This design was run with a modified .lib file in place of the original IHP SG13G2 PDK's. Gate delays, capacitances and power were changed (see the excerpt below), so these are not the results of the original IHP SG13G2. The PDK's .lef, .gds and wire RC files are unchanged.

==> config.mk <==
export PLATFORM = ihp-sg13g2
export DESIGN_NAME = ctrl_pipe
export DESIGN_NICKNAME = d
export VERILOG_FILES = /design/src/rtl/ctrl_pipe.sv
export SDC_FILE = /design/constraint.sdc
export NUM_CORES = 1
export LEC_CHECK = 0
export BUFFER_PORTS_ARGS = -buffer_cell sg13g2_buf_2
export CAP_MARGIN = 0
export CORE_MARGIN = 20
export CORE_UTILIZATION = 35
export CTS_BUF_LIST = sg13g2_buf_2 sg13g2_buf_4 sg13g2_buf_8
export CTS_CLUSTER_SIZE = 7
export DETAILED_ROUTE_END_ITERATION = 7
export LIB_FILES = /design/modified/sg13g2_stdcell_typ_1p20V_25C.lib
export PLACE_DENSITY = 0.6
export SLEW_MARGIN = 0
export SYNTH_ARGS = -nofsm -noshare
export SYNTH_HDL_FRONTEND = slang
export SYNTH_SLANG_ARGS = --single-unit
==> constraint.sdc <==
create_clock -name i_clk -period 2.8 [get_ports i_clk]
set_clock_uncertainty 0.2 [all_clocks]
set_input_delay 0.28 -clock i_clk [delete_from_list [all_inputs] [get_ports i_clk]]
set_output_delay 0.28 -clock i_clk [all_outputs]
set_load 0.1 [all_outputs]
==> src/rtl/ctrl_pipe.sv <==
// Purpose : RV32I(+M) decode, ID/EX control register, load-use and MUL/DIV stall control.
// Latency : one cycle from ID inputs to o_ex_*; o_stall is combinational.
// Backpr. : o_stall holds PC and IF/ID; ID/EX injects a bubble (load-use) or holds (MUL/DIV busy).
//
// Ports:
//   i_clk, i_rst               clock, synchronous active-high reset
//   i_id_valid, i_opcode,
//   i_funct3, i_funct7,
//   i_rs1, i_rs2, i_rd         ID-stage instruction fields
//   i_flush                    EX redirect, kills ID and EX, overrides both stalls
//   i_md_done                  MUL/DIV result ready (ignored when M_EXT = 0)
//   o_stall                    hold PC and IF/ID this cycle
//   o_ex_*                     registered ID/EX control fields
//   o_md_busy                  MUL/DIV FSM in BUSY
//   o_stall_cnt                saturating count of stalled cycles since reset
module ctrl_pipe #(
   parameter int M_EXT = 0,
   parameter int CNT_W = 16
) (
   input  logic             i_clk,
   input  logic             i_rst,
   input  logic             i_id_valid,
   input  logic [6:0]       i_opcode,
   input  logic [2:0]       i_funct3,
   input  logic [6:0]       i_funct7,
   input  logic [4:0]       i_rs1,
   input  logic [4:0]       i_rs2,
   input  logic [4:0]       i_rd,
   input  logic             i_flush,
   input  logic             i_md_done,
   output logic             o_stall,
   output logic             o_ex_valid,
   output logic [2:0]       o_ex_alu_op,
   output logic [1:0]       o_ex_wb_sel,
   output logic [4:0]       o_ex_rd,
   output logic             o_ex_mem_read,
   output logic             o_ex_mem_write,
   output logic             o_ex_reg_write,
   output logic             o_ex_md,
   output logic             o_ex_illegal,
   output logic             o_md_busy,
   output logic [CNT_W-1:0] o_stall_cnt
);

   localparam logic [6:0] OPC_OP     = 7'b0110011;
   localparam logic [6:0] OPC_OP_IMM = 7'b0010011;
   localparam logic [6:0] OPC_LOAD   = 7'b0000011;
   localparam logic [6:0] OPC_STORE  = 7'b0100011;
   localparam logic [6:0] OPC_BRANCH = 7'b1100011;
   localparam logic [6:0] OPC_JAL    = 7'b1101111;
   localparam logic [6:0] OPC_JALR   = 7'b1100111;
   localparam logic [6:0] OPC_LUI    = 7'b0110111;
   localparam logic [6:0] OPC_AUIPC  = 7'b0010111;
   localparam logic [6:0] OPC_FENCE  = 7'b0001111;
   localparam logic [6:0] OPC_SYSTEM = 7'b1110011;
   localparam logic [6:0] F7_MULDIV  = 7'b0000001;

   typedef enum logic {IDLE = 1'b0, BUSY = 1'b1} state_t;

   state_t state, state_nxt;

   logic [2:0] dec_alu_op;
   logic [1:0] dec_wb_sel;
   logic       dec_reg_write, dec_mem_read, dec_mem_write, dec_md, dec_illegal;
   logic       dec_use_rs1, dec_use_rs2;
   logic       load_use, md_hold, md_enter;

   // Decode of the ID-stage instruction.
   always_comb begin
      dec_alu_op    = 3'b000;
      dec_wb_sel    = 2'b00;
      dec_reg_write = 1'b0;
      dec_mem_read  = 1'b0;
      dec_mem_write = 1'b0;
      dec_md        = 1'b0;
      dec_illegal   = 1'b0;
      dec_use_rs1   = 1'b0;
      dec_use_rs2   = 1'b0;
      case (i_opcode)
         OPC_OP: begin
            dec_alu_op    = i_funct3;
            dec_reg_write = 1'b1;
            dec_use_rs1   = 1'b1;
            dec_use_rs2   = 1'b1;
            if (i_funct7 == F7_MULDIV) begin
               if (M_EXT != 0) dec_md      = 1'b1;
               else            dec_illegal = 1'b1;
            end
         end
         OPC_OP_IMM: begin
            dec_alu_op    = i_funct3;
            dec_reg_write = 1'b1;
            dec_use_rs1   = 1'b1;
         end
         OPC_LOAD: begin
            dec_wb_sel    = 2'b10;
            dec_reg_write = 1'b1;
            dec_mem_read  = 1'b1;
            dec_use_rs1   = 1'b1;
         end
         OPC_STORE: begin
            dec_mem_write = 1'b1;
            dec_use_rs1   = 1'b1;
            dec_use_rs2   = 1'b1;
         end
         OPC_BRANCH: begin
            dec_use_rs1   = 1'b1;
            dec_use_rs2   = 1'b1;
         end
         OPC_JALR: begin
            dec_wb_sel    = 2'b01;
            dec_reg_write = 1'b1;
            dec_use_rs1   = 1'b1;
         end
         OPC_JAL: begin
            dec_wb_sel    = 2'b01;
            dec_reg_write = 1'b1;
         end
         OPC_LUI, OPC_AUIPC: dec_reg_write = 1'b1;
         OPC_FENCE, OPC_SYSTEM: ;
         default: dec_illegal = 1'b1;
      endcase
      // An illegal instruction must have no architectural side effects.
      if (dec_illegal) begin
         dec_reg_write = 1'b0;
         dec_mem_read  = 1'b0;
         dec_mem_write = 1'b0;
         dec_md        = 1'b0;
      end
   end

   // x0 never carries a dependency, and an invalid ID slot never stalls.
   assign load_use = o_ex_valid && o_ex_mem_read && (o_ex_rd != 5'd0) && i_id_valid &&
                     ((dec_use_rs1 && (i_rs1 == o_ex_rd)) || (dec_use_rs2 && (i_rs2 == o_ex_rd)));

   // A same-cycle done releases the hold so the register advances this edge.
   assign md_hold  = (state == BUSY) && !i_md_done;
   assign md_enter = i_id_valid && dec_md && !load_use;

   assign o_stall   = !i_rst && !i_flush && (md_hold || load_use);
   assign o_md_busy = (state == BUSY);

   always_ff @(posedge i_clk) begin
      if (i_rst) state <= IDLE;
      else       state <= state_nxt;
   end

   // BUSY means "EX holds a MUL/DIV still waiting for its result", so BUSY is
   // entered on the same edge that loads the md instruction into EX.
   always_comb begin
      state_nxt = state;
      case (state)
         IDLE: if (!i_flush && md_enter) state_nxt = BUSY;
         BUSY: begin
            if (i_flush)        state_nxt = IDLE;
            else if (i_md_done) state_nxt = md_enter ? BUSY : IDLE;
         end
         default: state_nxt = IDLE;
      endcase
   end

   // ID/EX register: reset, flush, load-use and invalid ID all load an all-zero bubble.
   always_ff @(posedge i_clk) begin
      if (i_rst || i_flush || (!md_hold && (load_use || !i_id_valid))) begin
         o_ex_valid     <= 1'b0;
         o_ex_alu_op    <= 3'b000;
         o_ex_wb_sel    <= 2'b00;
         o_ex_rd        <= 5'd0;
         o_ex_mem_read  <= 1'b0;
         o_ex_mem_write <= 1'b0;
         o_ex_reg_write <= 1'b0;
         o_ex_md        <= 1'b0;
         o_ex_illegal   <= 1'b0;
      end else if (!md_hold) begin
         o_ex_valid     <= 1'b1;
         o_ex_alu_op    <= dec_alu_op;
         o_ex_wb_sel    <= dec_wb_sel;
         o_ex_rd        <= i_rd;
         o_ex_mem_read  <= dec_mem_read;
         o_ex_mem_write <= dec_mem_write;
         o_ex_reg_write <= dec_reg_write;
         o_ex_md        <= dec_md;
         o_ex_illegal   <= dec_illegal;
      end
   end

   always_ff @(posedge i_clk) begin
      if (i_rst)
         o_stall_cnt <= '0;
      else if (o_stall && (o_stall_cnt != {CNT_W{1'b1}}))
         o_stall_cnt <= o_stall_cnt + {{(CNT_W-1){1'b0}}, 1'b1};
   end

endmodule
==> ihp-sg13g2_excerpts/config.mk <==
# Some lines of ihp-sg13g2/config.mk
# The design's config.mk overrides what is set with ?=.
export DONT_USE_CELLS += \
sg13g2_lgcp_1 \
sg13g2_sighold \
sg13g2_slgcp_1 \
sg13g2_dfrbp_2
export IO_PLACER_V ?= Metal2
export IO_PLACER_H ?= Metal3
export CORE_MARGIN ?= 17.5
export PLACE_DENSITY ?= 0.65
export MIN_ROUTING_LAYER    ?= Metal2
export MAX_ROUTING_LAYER    ?= Metal5
==> ihp-sg13g2_excerpts/tech.lef <==
# Some lines of ihp-sg13g2/lef/sg13g2_tech.lef
LAYER Metal2
  TYPE ROUTING ;
  DIRECTION VERTICAL ;
  PITCH 0.48 ;
  WIDTH 0.20 ;
END Metal2
LAYER Metal3
  TYPE ROUTING ;
  DIRECTION HORIZONTAL ;
  PITCH 0.42 ;
  WIDTH 0.20 ;
END Metal3
LAYER Metal4
  TYPE ROUTING ;
  DIRECTION VERTICAL ;
  PITCH 0.48 ;
  WIDTH 0.20 ;
END Metal4
LAYER Metal5
  TYPE ROUTING ;
  DIRECTION HORIZONTAL ;
  PITCH 0.42 ;
  WIDTH 0.20 ;
END Metal5
# Some lines of ihp-sg13g2/lef/sg13g2_stdcell.lef
SITE CoreSite
  CLASS CORE ;
  SIZE 0.48 BY 3.78 ;
END CoreSite
==> ihp-sg13g2_excerpts/setRC.tcl <==
# Some lines of ihp-sg13g2/setRC.tcl
# Resistance in kohm and capacitance in pF, per um of wire. Final timing uses extracted values instead.
set_layer_rc -layer Metal2 -resistance 2.53519E-03 -capacitance 1.69121E-04
set_layer_rc -layer Metal3 -resistance 1.54329E-03 -capacitance 1.82832E-04
set_layer_rc -layer Metal4 -resistance 6.31424E-04 -capacitance 1.66454E-04
set_layer_rc -layer Metal5 -resistance 6.84051E-04 -capacitance 8.57431E-05
set_wire_rc -signal -resistance 2.07259E-03 -capacitance 1.73072E-04
set_wire_rc -clock -resistance 2.48603E-03 -capacitance 1.44812E-04
==> ihp-sg13g2_excerpts/modified/cells.lib <==
/* Modified .lib (not the original IHP SG13G2 values) */
/* Excerpt of the modified library that the flow read. It holds, for a selection of cell families,
   the type with the most total area after synthesis of the first run. It also covers part of the
   worst setup path after layout of the first run. Some of that path's arcs have their delay table,
   with only the index points near the path's slews and loads. Where several tables fit an arc's
   edges, the slowest sets its delay; tables that set no delay on this path are left out. The other
   tables are samples, cut to their first index points. Other cells, attributes and tables are
   omitted. */
/* /design/modified/sg13g2_stdcell_typ_1p20V_25C.lib (modified) */
library (sg13g2_stdcell_typ_1p20V_25C) {
  delay_model : table_lookup;
  capacitive_load_unit (1,pf);
  leakage_power_unit : "1pW";
  time_unit : "1ns";
  voltage_unit : "1V";
  input_threshold_pct_fall : 50;
  input_threshold_pct_rise : 50;
  nom_voltage : 1.2;
  output_threshold_pct_fall : 50;
  output_threshold_pct_rise : 50;
  slew_lower_threshold_pct_fall : 20;
  slew_lower_threshold_pct_rise : 20;
  slew_upper_threshold_pct_fall : 80;
  slew_upper_threshold_pct_rise : 80;
  power_lut_template (POWER_7x7ds1) {
    variable_1 : input_transition_time;
    variable_2 : total_output_net_capacitance;
  }
  lu_table_template (TIMING_DELAY_7x7ds1) {
    variable_1 : input_net_transition;
    variable_2 : total_output_net_capacitance;
  }
  power_lut_template (passive_POWER_7x1ds1) {
    variable_1 : input_transition_time;
  }
  cell (sg13g2_a21oi_1) {
    area : 9.072;
    cell_leakage_power : 80.1339;
    pin (Y) {
      direction : "output";
      function : "!((A1*A2)+B1)";
      internal_power () {
        related_pin : "B1";
        rise_power (POWER_7x7ds1) {
          index_1 ("0.0186, 0.0966, 0.174");
          index_2 ("0.001, 0.0234, 0.039");
          values ( \
            "0.00156539, 0.00187772, 0.00184891", \
            "0.0015239, 0.00170401, 0.00173753", \
            "0.0016314, 0.00165057, 0.00169211" \
          );
        }
      }
    }
    pin (A1) {
      direction : "input";
      capacitance : 0.00352629;
    }
    pin (A2) {
      direction : "input";
      capacitance : 0.0035679;
    }
    pin (B1) {
      direction : "input";
      capacitance : 0.0033676;
    }
  }
  cell (sg13g2_a221oi_1) {
    area : 14.5152;
    pin (Y) {
      direction : "output";
      function : "!((A1*A2)+(B1*B2)+C1)";
      timing () {
        related_pin : "A2";
        timing_sense : negative_unate;
        timing_type : combinational;
        when : "(A1 * B1 * !B2 * !C1)";
        cell_rise (TIMING_DELAY_7x7ds1) {
          index_1 ("0.0186, 0.0966, 0.174, 0.3294");
          index_2 ("0.001, 0.0234");
          values ( \
            "0.144718, 0.3883", \
            "0.181643, 0.42676", \
            "0.206729, 0.455331", \
            "0.244277, 0.506958" \
          );
        }
      }
    }
    pin (A1) {
      direction : "input";
      capacitance : 0.00347086;
    }
    pin (A2) {
      direction : "input";
      capacitance : 0.00351289;
    }
    pin (B1) {
      direction : "input";
      capacitance : 0.0034217;
    }
    pin (B2) {
      direction : "input";
      capacitance : 0.00353409;
    }
    pin (C1) {
      direction : "input";
      capacitance : 0.0033414;
    }
  }
  cell (sg13g2_and2_1) {
    area : 9.072;
    cell_leakage_power : 72.9333;
    pin (X) {
      direction : "output";
      function : "(A*B)";
      timing () {
        related_pin : "A";
        timing_sense : positive_unate;
        timing_type : combinational;
        cell_rise (TIMING_DELAY_7x7ds1) {
          index_1 ("0.0186, 0.0966, 0.174");
          index_2 ("0.001, 0.0234");
          values ( \
            "0.0755791, 0.153993", \
            "0.112275, 0.191799", \
            "0.136357, 0.216822" \
          );
        }
      }
    }
    pin (A) {
      direction : "input";
      capacitance : 0.00226288;
    }
    pin (B) {
      direction : "input";
      capacitance : 0.00225715;
    }
  }
  cell (sg13g2_buf_1) {
    area : 7.2576;
    cell_leakage_power : 104.801;
    pin (X) {
      direction : "output";
      function : "A";
    }
    pin (A) {
      direction : "input";
      capacitance : 0.00262553;
    }
  }
  cell (sg13g2_buf_4) {
    area : 14.5152;
    pin (X) {
      direction : "output";
      function : "A";
      timing () {
        related_pin : "A";
        timing_sense : positive_unate;
        timing_type : combinational;
        cell_rise (TIMING_DELAY_7x7ds1) {
          index_1 ("0.0186, 0.0966, 0.174");
          index_2 ("0.0936, 0.156, 0.2592");
          values ( \
            "0.205061, 0.266692, 0.367245", \
            "0.265096, 0.326406, 0.427174", \
            "0.309868, 0.370941, 0.471335" \
          );
        }
      }
    }
    pin (A) {
      direction : "input";
      capacitance : 0.00429449;
    }
  }
  cell (sg13g2_dfrbpq_1) {
    area : 48.9888;
    cell_leakage_power : 428.833;
    pin (Q) {
      direction : "output";
      function : "IQ";
      timing () {
        related_pin : "CLK";
        timing_sense : non_unate;
        timing_type : rising_edge;
        cell_rise (TIMING_DELAY_7x7ds1) {
          index_1 ("0.0186, 0.0966");
          index_2 ("0.0234, 0.039");
          values ( \
            "0.305747, 0.365523", \
            "0.358389, 0.418325" \
          );
        }
      }
    }
    pin (CLK) {
      direction : "input";
      capacitance : 0.00299125;
      internal_power () {
        rise_power (passive_POWER_7x1ds1) {
          index_1 ("0.0186, 0.0966, 0.174");
          values ( \
            "0.0109363, 0.0105539, 0.01058" \
          );
        }
      }
    }
    pin (D) {
      direction : "input";
      capacitance : 0.00153319;
    }
    pin (RESET_B) {
      direction : "input";
      capacitance : 0.00549359;
    }
    ff (IQ,IQN) {
      clear : "RESET_B'";
      clocked_on : "CLK";
      next_state : "D";
    }
  }
  cell (sg13g2_inv_1) {
    area : 5.4432;
    cell_leakage_power : 39.692;
    pin (Y) {
      direction : "output";
      function : "!(A)";
      timing () {
        related_pin : "A";
        timing_sense : negative_unate;
        timing_type : combinational;
        cell_rise (TIMING_DELAY_7x7ds1) {
          index_1 ("0.0186, 0.0966");
          index_2 ("0.001, 0.0234, 0.039");
          values ( \
            "0.0271454, 0.112064, 0.169141", \
            "0.0525801, 0.16814, 0.227491" \
          );
        }
      }
    }
    pin (A) {
      direction : "input";
      capacitance : 0.00232263;
    }
  }
  cell (sg13g2_mux2_1) {
    area : 18.144;
    cell_leakage_power : 192.144;
    pin (X) {
      direction : "output";
      function : "(!S*A0)+(S*A1)";
      timing () {
        related_pin : "A0";
        timing_sense : positive_unate;
        timing_type : combinational;
        cell_rise (TIMING_DELAY_7x7ds1) {
          index_1 ("0.0186, 0.0966");
          index_2 ("0.001, 0.0234, 0.039");
          values ( \
            "0.0637652, 0.120764, 0.156591", \
            "0.0924288, 0.149696, 0.185601" \
          );
        }
      }
    }
    pin (A0) {
      direction : "input";
      capacitance : 0.00264152;
    }
    pin (A1) {
      direction : "input";
      capacitance : 0.00274038;
    }
    pin (S) {
      direction : "input";
      capacitance : 0.00479779;
    }
  }
  cell (sg13g2_nand2_1) {
    area : 7.2576;
    cell_leakage_power : 57.6844;
    pin (Y) {
      direction : "output";
      function : "!(A*B)";
    }
    pin (A) {
      direction : "input";
      capacitance : 0.0031168;
    }
    pin (B) {
      direction : "input";
      capacitance : 0.00321637;
    }
  }
  cell (sg13g2_nand4_1) {
    area : 10.8864;
    pin (Y) {
      direction : "output";
      function : "!(A*B*C*D)";
      timing () {
        related_pin : "D";
        timing_sense : negative_unate;
        timing_type : combinational;
        cell_fall (TIMING_DELAY_7x7ds1) {
          index_1 ("0.0966, 0.174");
          index_2 ("0.001, 0.0234");
          values ( \
            "0.091387, 0.243587", \
            "0.10626, 0.263286" \
          );
        }
      }
    }
    pin (A) {
      direction : "input";
      capacitance : 0.00310071;
    }
    pin (B) {
      direction : "input";
      capacitance : 0.00325117;
    }
    pin (C) {
      direction : "input";
      capacitance : 0.0032714;
    }
    pin (D) {
      direction : "input";
      capacitance : 0.00323929;
    }
  }
  cell (sg13g2_nor2_1) {
    area : 7.2576;
    cell_leakage_power : 76.2896;
    pin (Y) {
      direction : "output";
      function : "!(A+B)";
      timing () {
        related_pin : "B";
        timing_sense : negative_unate;
        timing_type : combinational;
        cell_fall (TIMING_DELAY_7x7ds1) {
          index_1 ("0.174, 0.3294, 0.6408");
          index_2 ("0.001, 0.0234, 0.039");
          values ( \
            "0.063816, 0.180364, 0.23188", \
            "0.080577, 0.240504, 0.306898", \
            "0.102169, 0.328518, 0.418949" \
          );
        }
      }
    }
    pin (A) {
      direction : "input";
      capacitance : 0.00301027;
    }
    pin (B) {
      direction : "input";
      capacitance : 0.00288987;
    }
  }
  cell (sg13g2_o21ai_1) {
    area : 9.072;
    cell_leakage_power : 86.1152;
    pin (Y) {
      direction : "output";
      function : "!((A1+A2)*B1)";
      timing () {
        related_pin : "A1";
        timing_sense : negative_unate;
        timing_type : combinational;
        cell_rise (TIMING_DELAY_7x7ds1) {
          index_1 ("0.0186, 0.0966");
          index_2 ("0.001, 0.0234");
          values ( \
            "0.0688467, 0.230336", \
            "0.0982087, 0.263713" \
          );
        }
      }
      internal_power () {
        related_pin : "B1";
        rise_power (POWER_7x7ds1) {
          index_1 ("0.0186, 0.0966, 0.174");
          index_2 ("0.001, 0.0234, 0.039");
          values ( \
            "0.0019678, 0.00256453, 0.00255567", \
            "0.00178959, 0.00229028, 0.00233556", \
            "0.00196188, 0.0021222, 0.00228064" \
          );
        }
      }
    }
    pin (A1) {
      direction : "input";
      capacitance : 0.0030344;
    }
    pin (A2) {
      direction : "input";
      capacitance : 0.00300654;
    }
    pin (B1) {
      direction : "input";
      capacitance : 0.00288867;
    }
  }
  cell (sg13g2_or3_1) {
    area : 12.7008;
    cell_leakage_power : 93.8807;
    pin (X) {
      direction : "output";
      function : "(A+B+C)";
      timing () {
        related_pin : "A";
        timing_sense : positive_unate;
        timing_type : combinational;
        cell_rise (TIMING_DELAY_7x7ds1) {
          index_1 ("0.0186, 0.0966, 0.174");
          index_2 ("0.001, 0.0234");
          values ( \
            "0.0923157, 0.189042", \
            "0.150782, 0.248072", \
            "0.190532, 0.289383" \
          );
        }
      }
    }
    pin (A) {
      direction : "input";
      capacitance : 0.00217915;
    }
    pin (B) {
      direction : "input";
      capacitance : 0.00212321;
    }
    pin (C) {
      direction : "input";
      capacitance : 0.00201859;
    }
  }
  cell (sg13g2_tiehi) {
    area : 7.2576;
    cell_leakage_power : 40.0656;
    pin (L_HI) {
      direction : "output";
      function : "1";
    }
  }
  cell (sg13g2_xor2_1) {
    area : 14.5152;
    cell_leakage_power : 206.995;
    pin (X) {
      direction : "output";
      function : "(A^B)";
      timing () {
        related_pin : "A";
        timing_sense : non_unate;
        timing_type : combinational;
        cell_fall (TIMING_DELAY_7x7ds1) {
          index_1 ("0.0966, 0.174");
          index_2 ("0.001, 0.0234, 0.039");
          values ( \
            "0.082101, 0.197524, 0.269778", \
            "0.103408, 0.233709, 0.308913" \
          );
        }
      }
    }
    pin (A) {
      direction : "input";
      capacitance : 0.00528565;
    }
    pin (B) {
      direction : "input";
      capacitance : 0.00472476;
    }
  }
}
(results with the modified .lib)
=== Word level (Yosys, flattened, before mapping) ===
Cells that the tools add are included.

* Reduce and logical (&&, ||, !) cells: 28
* Muxes and demuxes: 15
* Bitwise operators: 1
* Eq/ne operators: 15
* Add/subtract/negate cells: 1

{| class="wikitable"
|+ Operators with widths
! kind !! number
|-
| $eq 7x7->1 const B || 4
|-
| $eq 7x6->1 const B || 3
|-
| $add 16x1->16 const B || 1
|-
| $ne 16x16->1 const B || 1
|-
| $eq 7x5->1 const B || 2
|-
| $logic_and 1x1->1 || 11
|-
| $mux 1 || 11
|-
| $eq 5x5->1 || 2
|-
| $reduce_or 10->1 || 1
|-
| $eq 7x1->1 const B || 1
|-
| $eq 7x2->1 const B || 1
|-
| $eq 7x4->1 const B || 1
|-
| $reduce_or 7->1 || 1
|-
| $reduce_or 6->1 || 1
|-
| $logic_not 1->1 || 5
|-
| $logic_or 1x1->1 || 5
|-
| $reduce_bool 5->1 || 1
|-
| $pmux 1 s2 || 2
|-
| $pmux 2 s2 || 1
|-
| $reduce_or 2->1 || 2
|-
| $mux 3 || 1
|-
| $reduce_or 3->1 || 1
|-
| $not 1->1 || 1
|}

* Input port bits: 37
* Logic and storage cells: 70
* Output and inout bits: 34
* Register bits after elaboration: 32

=== Depth between registers and ports, before layout ===
Gate-level depths: netlist of the first run.

* Depth after elaboration: 9
* Gate-level depth with buffers: 9
* Mapped depth without buffers: 7

=== Worst setup path after synthesis of the first run ===
No wires, ideal clock.

* Path kind: register to output
* From: reg o_ex_rd[3]
* To: out o_stall
* Path slack: -0.007 ns
* Data required time: 2.320 ns
* Cell stages (with the launch flop): 7
* Arrival time: 2.327 ns
* Path buffers: 0
* Cell sequence: dfrbpq_1 -> xor2_1 -> nor4_2 -> nand4_1 -> a221oi_1 -> nor2_1 -> nor2b_1

* Word-level cells in the longest chain between the ends: 6
* Elaborated cells on any way between the ends: 11
* Those cells by class: 2 x eq/ne; 9 x reduce/logical

{| class="wikitable"
|+ Ends and longest elaborated chain
! item !! line !! RTL
|-
| start: declaration || 35 || <nowiki>output logic [4:0] o_ex_rd,</nowiki>
|-
| start signal: assignment || 178 || <nowiki>o_ex_rd <= i_rd;</nowiki>
|-
| $eq 5x5->1 or $reduce_bool 5->1 (tied branches) || 134, 133 ||
|-
| $logic_and 1x1->1 (on tied branches) || 134, 133 ||
|-
| $logic_or 1x1->1 or $logic_and 1x1->1 (tied branches) || 134, 133 ||
|-
| $logic_and 1x1->1 * || 133 || <nowiki>assign load_use = o_ex_valid && o_ex_mem_read && (o_ex_rd != 5'd0) && i_id_valid &&</nowiki>
|-
| $logic_or 1x1->1 * || 140 || <nowiki>assign o_stall = !i_rst && !i_flush && (md_hold || load_use);</nowiki>
|-
| $logic_and 1x1->1 * || 140 ||
|-
| end: declaration || 31 || <nowiki>output logic o_stall,</nowiki>
|}

Every way passes the cells marked *; elsewhere a longest branch is shown, timed or not.

=== Final worst setup path of the first run ===
Same ends and word-level chain as after synthesis.

=== Cells and area after synthesis of the first run, for the excerpt's cell types ===
{| class="wikitable"
|+ Cells by type
! cell type !! number !! total area (um^2)
|-
| dfrbpq_1 || 31 || 1518.7
|-
| a21oi_1 || 19 || 172.4
|-
| o21ai_1 || 17 || 154.2
|-
| nand2_1 || 19 || 137.9
|-
| nor2_1 || 18 || 130.6
|-
| xor2_1 || 9 || 130.6
|-
| inv_1 || 15 || 81.6
|-
| or3_1 || 6 || 76.2
|-
| buf_1 || 6 || 43.5
|-
| and2_1 || 4 || 36.3
|-
| a221oi_1 || 2 || 29.0
|-
| nand4_1 || 2 || 21.8
|-
| mux2_1 || 1 || 18.1
|-
| buf_4 || 1 || 14.5
|-
| tiehi || 1 || 7.3
|-
| types not in the excerpt (18) || 60 || 653.0
|-
| all cells || 211 || 3225.8
|}

=== Worst setup path after layout of the first run, arc by arc ===
Extracted parasitics: loads include the wires, and delays are computed at the effective capacitance, not at the whole load.

* Path kind: register to output
* Clock arrival at the launching flip-flop: 0.3442 ns

{| class="wikitable"
|+ Arcs
! cell type !! timing arc !! transitions !! wire delay to the input (ns) !! slew at the input (ns) !! fanout !! output load (pF) !! arc delay (ns) !! arrival at the output (ns)
|-
| dfrbpq_1 || CLK to Q || rise to rise || 0.0000 || 0.0576 || 5 || 0.0287 || 0.3523 || 0.6964
|-
| xor2_1 || A to X || rise to fall || 0.0002 || 0.1685 || 1 || 0.0077 || 0.1403 || 0.8369
|-
| nor4_2 || A to Y || fall to rise || 0.0001 || 0.0868 || 1 || 0.0082 || 0.2068 || 1.0438
|-
| nand4_1 || D to Y || rise to fall || 0.0001 || 0.1547 || 2 || 0.0083 || 0.1535 || 1.1974
|-
| a221oi_1 || A2 to Y || fall to rise || 0.0000 || 0.1154 || 2 || 0.0095 || 0.2808 || 1.4782
|-
| nor2_1 || B to Y || rise to fall || 0.0001 || 0.2221 || 5 || 0.0238 || 0.2001 || 1.6785
|-
| nor2b_2 || A to Y || fall to rise || 0.0002 || 0.1387 || 1 || 0.0111 || 0.1087 || 1.7873
|-
| buf_4 || A to X || rise to rise || 0.0002 || 0.0926 || 1 || 0.1030 || 0.2704 || 2.0580
|}

* Arrival time: 2.0592 ns
* Data required time: 2.3200 ns
* Path slack: 0.2608 ns

(results with the modified .lib)
==> reports/results.tsv, run 1 <==
metric	value	unit
crit path DAT	2.06	ns
area occupied by multi-input gates	1550	sq um
H-Tree Depth	3	
syn avg cell area	15.3	sq um
PortBufs	69	
final setup fails	0	
Routed Wire Length	7350	um
I/O pin total	71	
Residual DRC	0	
Final Hold Viols	0	
routed len/inst	22.4	um
largest net degree at the start of global routing	9	
Setup CP Type	flop to primary output	
Max FO, Critical Path	5	
postcts setup bufs	0	
die footprint	18500	sq um
core area	8670	sq um
wire length of the first global-routing pass	11300	um
fill cell count	530	
Detailed Route Iter0 Violations	62	
max-fanout violation count	0	
All-Layer GR Usage	5.72	%
antenna violations before repair	0	
measured slew at the worst slew-check pin	0.472	ns
Die Y	136	um
synthesized area	3230	sq um
crit share post-route	90.7	%
Max-slew headroom	81.2	%
DR WL Metal3	3060	um
P per Cell Area	206	nW/um^2
DR vias/cell	5.12	
post-layout util	50.4	%
proportion of layout cells with a drive suffix above 1	25.9	%
register area	1520	sq um
Overflow after GRT	0	
Hold/Removal Path Class	input port to flop	
P_leak	207	nW
Distinct cells, synth	33	
commonest cells in the netlist	31 x dfrbpq_1, 19 x a21oi_1, 19 x nand2_1	
Bufs on Longest Clock Path	2	
Clk Latency, worst-skew pair	0.34	ns
Routed Metal2 length	4260	um
Yosys reg bits	31	
part of the Yosys area used for sequential elements	47.1	%
CTS tree	done	
Num CTS Buffers	9	
root buffer cell	buf_4	
Crit. End Element	primary output	
Yosys top cell area share	47.1	%
vias in the first global route	1758	
Metal4 routed WL	28	um
Setup crit start kind	flop	
ys flop type	dfrbpq_1	
Worst-path clk slew	0.06	ns
DR vias	1680	
hold slack	0.00649	ns
Die Wd	136	um
Required @ worst endpoint	2.32	ns
Min Clock Period, post-route	2.54	ns
drt pass-1 iters	4	
Ys Warns	1	
number of nets in the layout	366	
maxcap violations	0	
Antenna Violating Nets Remaining	0	
ranking of synthesized cells by area	dfrbpq_1 47%, a21oi_1 5.3%, o21ai_1 4.8%, nand2_1 4.3%, nor2_1 4.0%	
Syn Inst Count	211	
Area Growth Syn to Fin	35.3	%
Initial Util	37.2	%
status	finished, final reports clean	
worst IR drop on VDD	0.00105	V
row cnt	24	
clk sinks	31	
RSZ-0062 raised after global routing	false	
ant diodes	0	
top sig layer	Metal4	
tap cells	0	
most numerous cell in the Yosys netlist	dfrbpq_1	
post-route setup TNS	0	ns
Final Slew Violations	0	
HPWL after DPL	5860	um
reg2reg setup slack	0.38	ns
cell taking the most area after synthesis	dfrbpq_1	
fmax	394	MHz
routability cong.	0.492	
## per-stage QoR
step / power (mW) / cell area (sq um) / std cells / setup slack (ns)
after global routing: 0.935 / 4370 / 328 / 0.0460
after global placement: 0.670 / 4070 / 309 / 0.423
after CTS: 0.908 / 4360 / 328 / 0.175
final: 0.900 / 4370 / 328 / 0.261
after floorplan: 0.643 / 3450 / 241 / 0.291
after detailed placement: 0.671 / 4070 / 309 / 0.380
## kinds of logic (layout without fill, tap and decap cells)
kind of cell | count (synthesis) | after routing | synth area share (%)
AND/OR/NAND/NOR | 95 | 95 | 27.6
AO/OA/AOI/OAI | 45 | 45 | 13.4
flip-flops | 31 | 31 | 47.1
buffers and inverters | 23 | 110 | 4.61
XOR/XNOR | 14 | 14 | 6.30
other | 2 | 32 | 0.450
multiplexers | 1 | 1 | 0.562
## critical path, cell delays in order, from the launching register on
cell and delay [ns]:
dfrbpq_1 0.35, xor2_1 0.14, nor4_2 0.21, nand4_1 0.15, a221oi_1 0.28, nor2_1 0.20
nor2b_2 0.11, buf_4 0.27
## where the power goes
group | internal (mW) | total [mW] | switching [mW]
sequential | 0.593 | 0.595 | 0.00223
combinational | 0.0327 | 0.0743 | 0.0416
clock | 0.116 | 0.231 | 0.114
## per-layer routing
layer | vias to the layer above | global-route usage, %
Metal5 | - | 0
Metal4 | 0 | 0
Metal3 | 8 | 8.56
Metal2 | 721 | 15.1
Metal1 | 951 | -
## repair_timing
action,4_1_cts,5_1_grt
hold endpoints to repair,10,0
resized for setup,0,1
endpoints found under the setup margin,0,1
hold buffers,9,0
## flip-flops by register name, indices dropped and copies added, names as in the netlist
| name | count |
|---|---|
| o_ex_illegal | 1 |
| o_ex_reg_write | 1 |
| o_md_busy | 1 |
| o_ex_mem_write | 1 |
| o_ex_alu_op | 3 |
| o_ex_wb_sel | 2 |
| o_ex_rd | 5 |
| o_stall_cnt | 16 |
| o_ex_valid | 1 |
## area by class of cell
type / count / area share (%)
Sequential cell: 31 / 34.8
Multi-Input combinational cell: 155 / 35.5
Inverter: 15 / 1.87
Tie cell: 32 / 5.32
Timing Repair Buffer: 85 / 19.4
Clock buffer: 10 / 3.20
## final timing paths
| path | to | cells past startpoint | from |
|---|---|---|---|
| setup reg to reg | o_stall_cnt[7] | 8 | o_ex_rd[3] |
| hold reg to reg | o_ex_mem_write | 2 | o_ex_mem_write |
| setup / recovery | o_stall | 7 | o_ex_rd[3] |
| hold / removal | o_md_busy | 4 | i_md_done |
## cells in the final DEF, fill, tap and decap left out, drive strengths merged, types with 5 or more instances in the layout
master / count
buf: 86
dfrbpq: 31
tiehi: 31
nand2: 19
a21oi: 19
nor2: 18
o21ai: 17
inv: 15
nor3: 11
nor2b: 10
xor2: 9
dlygate4sd3: 9
nand3: 7
or3: 6
a22oi: 6
nor4: 6
xnor2: 5
No activity file was read; power rests on OpenSTA's default activity.
==> run 2: changes to the inputs <==
SETUP_SLACK_MARGIN = 0.5   (was unset)
(results with the modified .lib)
==> run 2 against run 1 <==
Clock-buffer cell count stayed put. Cell area is 5.2% higher. Cell count is 7.9% higher. Clock power is 5% higher. Critical endpoint unchanged. Flip-flop and latch count stayed put. Non-clock buffer count is 20 higher. Die area stayed put. Total power is 1.7% higher. First-iteration DRC count is 24% higher. Setup slack better by 0.29 ns. Largest cell class unchanged.
==> reports/results.tsv, run 2 (same netlist as run 1, synthesis figures left out) <==
metric	value	unit
max-fanout violation count	0	
Routed Wire Length	7390	um
post-route setup TNS	0	ns
Crit-path slowest cell	dfrbpq_2	
crit share post-route	80.5	%
fmax	444	MHz
RSZ-0062 raised after global routing	true	
sequential power share	65.0	%
DR WL Metal3	3200	um
proportion of layout cells with a drive suffix above 1	29.7	%
Initial Util	37.2	%
Area Growth Syn to Fin	42.4	%
measured slew at the worst slew-check pin	0.362	ns
Setup CP Type	flop to primary output	
Detailed Route Iter0 Violations	77	
fill cell count	536	
Required @ worst endpoint	2.32	ns
Internal	0.750	mW
Reg with most FFs	o_stall_cnt	
max FFs per register	16	
number of nets in the layout	386	
Residual DRC	0	
P_leak	199	nW
Psw	0.165	mW
CP peak stage delay	0.29	ns
worst IR drop on VDD	0.00192	V
antenna violations before repair	0	
Num CTS Buffers	9	
crit path DAT	1.77	ns
most common cell after layout, fill and taps aside	buf_2	
maxcap violations	0	
Routed Metal2 length	4130	um
Clk Latency, worst-skew pair	0.34	ns
Power Total	0.915	mW
wire length of the first global-routing pass	10900	um
routed len/inst	20.9	um
core area	8670	sq um
switch share	18.0	%
P per Cell Area	199	nW/um^2
die footprint	18500	sq um
routability cong.	0.494	
H-Tree Depth	3	
Bufs on Longest Clock Path	2	
Antenna Violating Nets Remaining	0	
combinational fraction of design power	8.4	%
CTS tree	done	
Overflow after GRT	0	
Final Slew Violations	0	
crit-path cells	xor2_1 -> nor4_2 -> nand4_1 -> a221oi_1 -> nor2_2 -> nor2b_2 -> buf_8	
ant diodes	0	
Die Wd	136	um
Metal4 routed WL	64	um
tap cells	0	
clk sinks	31	
PortBufs	69	
root buffer cell	buf_4	
Hold/Removal Path Class	input port to flop	
hold slack	0.0883	ns
All-Layer GR Usage	5.51	%
HPWL after DPL	5850	um
I/O pin total	71	
Worst-path clk slew	0.06	ns
largest registers	o_stall_cnt: 16 flops, o_ex_rd: 5 flops, o_ex_alu_op: 3 flops	
Max-slew headroom	85.6	%
drt pass-1 iters	4	
DR vias/cell	4.99	
DR vias	1765	
final setup fails	0	
Min Clock Period, post-route	2.25	ns
Die Y	136	um
CP bufs+invs	1	
Crit. End Element	primary output	
status	finished, final reports clean	
Clock power frac	26.5	%
Max FO, Critical Path	3	
row cnt	24	
Final Hold Viols	0	
post-layout util	53.0	%
Top delay family on crit path	simple AND/OR/NAND/NOR gates	
Setup crit start kind	flop	
largest net degree at the start of global routing	9	
most frequent cells in the layout	74 x buf_2, 31 x tiehi, 21 x inv_1, 21 x buf_1, 19 x nand2_1	
vias in the first global route	1762	
## run 2: per-stage QoR
stage          std cells  cell area (sq um)  setup WS (ns)
6_report             354               4590          0.546
5_1_grt              354               4590          0.386
4_1_cts              345               4510          0.505
3_5_place_dp         310               4090          0.542
3_3_place_gp         310               4090          0.581
2_1_floorplan        241               3470          0.519
## run 2: final timing paths
path	end	from	depth (start not counted)	slack [ns]
max	o_stall	o_ex_rd[1]	7	0.55
min	o_md_busy	i_flush	4	0.09
max reg2reg	o_stall_cnt[11]	o_ex_rd[0]	9	0.61
min reg2reg	o_ex_mem_write	o_ex_mem_write	2	0.22
## run 2: what timing repair did
item,CTS,global route
hold buffers,10,0
hold endpoints to repair,9,0
gates resized for setup,3,5
pin swaps,5,15
setup buffers,9,9
endpoints found under the setup margin,1,12
## run 2: final cells by class
cell class / count / area (sq um) / area share (%)
tie cells: 32 / 232 / 5.06
repair buffers: 105 / 1000 / 21.8
flip-flops and latches: 31 / 1540 / 33.6
clock inverters: 6 / 32.7 / 0.711
clock buffers: 10 / 140 / 3.04
inverters: 15 / 81.6 / 1.78
multi-input cells: 155 / 1560 / 34.0
## run 2: power by group through the flow
stage | combinational, mW | clock (mW) | sequential (mW)
3_5_place_dp | 0.0655 | 0 | 0.606
4_1_cts | 0.0746 | 0.252 | 0.595
2_1_floorplan | 0.0287 | 0 | 0.616
5_1_grt | 0.0837 | 0.272 | 0.594
6_report | 0.0772 | 0.243 | 0.595
3_3_place_gp | 0.0650 | 0 | 0.606
## run 2: tightest hold or removal path, stage by stage
cell,delay [ns]
buf_2,0.09
nor2_1,0.09
nand2_1,0.07
inv_1,0.05
## run 2: routing by layer
layer	vias up	GRT usage [%]	part of all wire, %
Metal1	999	-	-
Metal2	752	14.5	56
Metal3	14	8.25	43
Metal4	0	0	0.87
Metal5	-	0	0
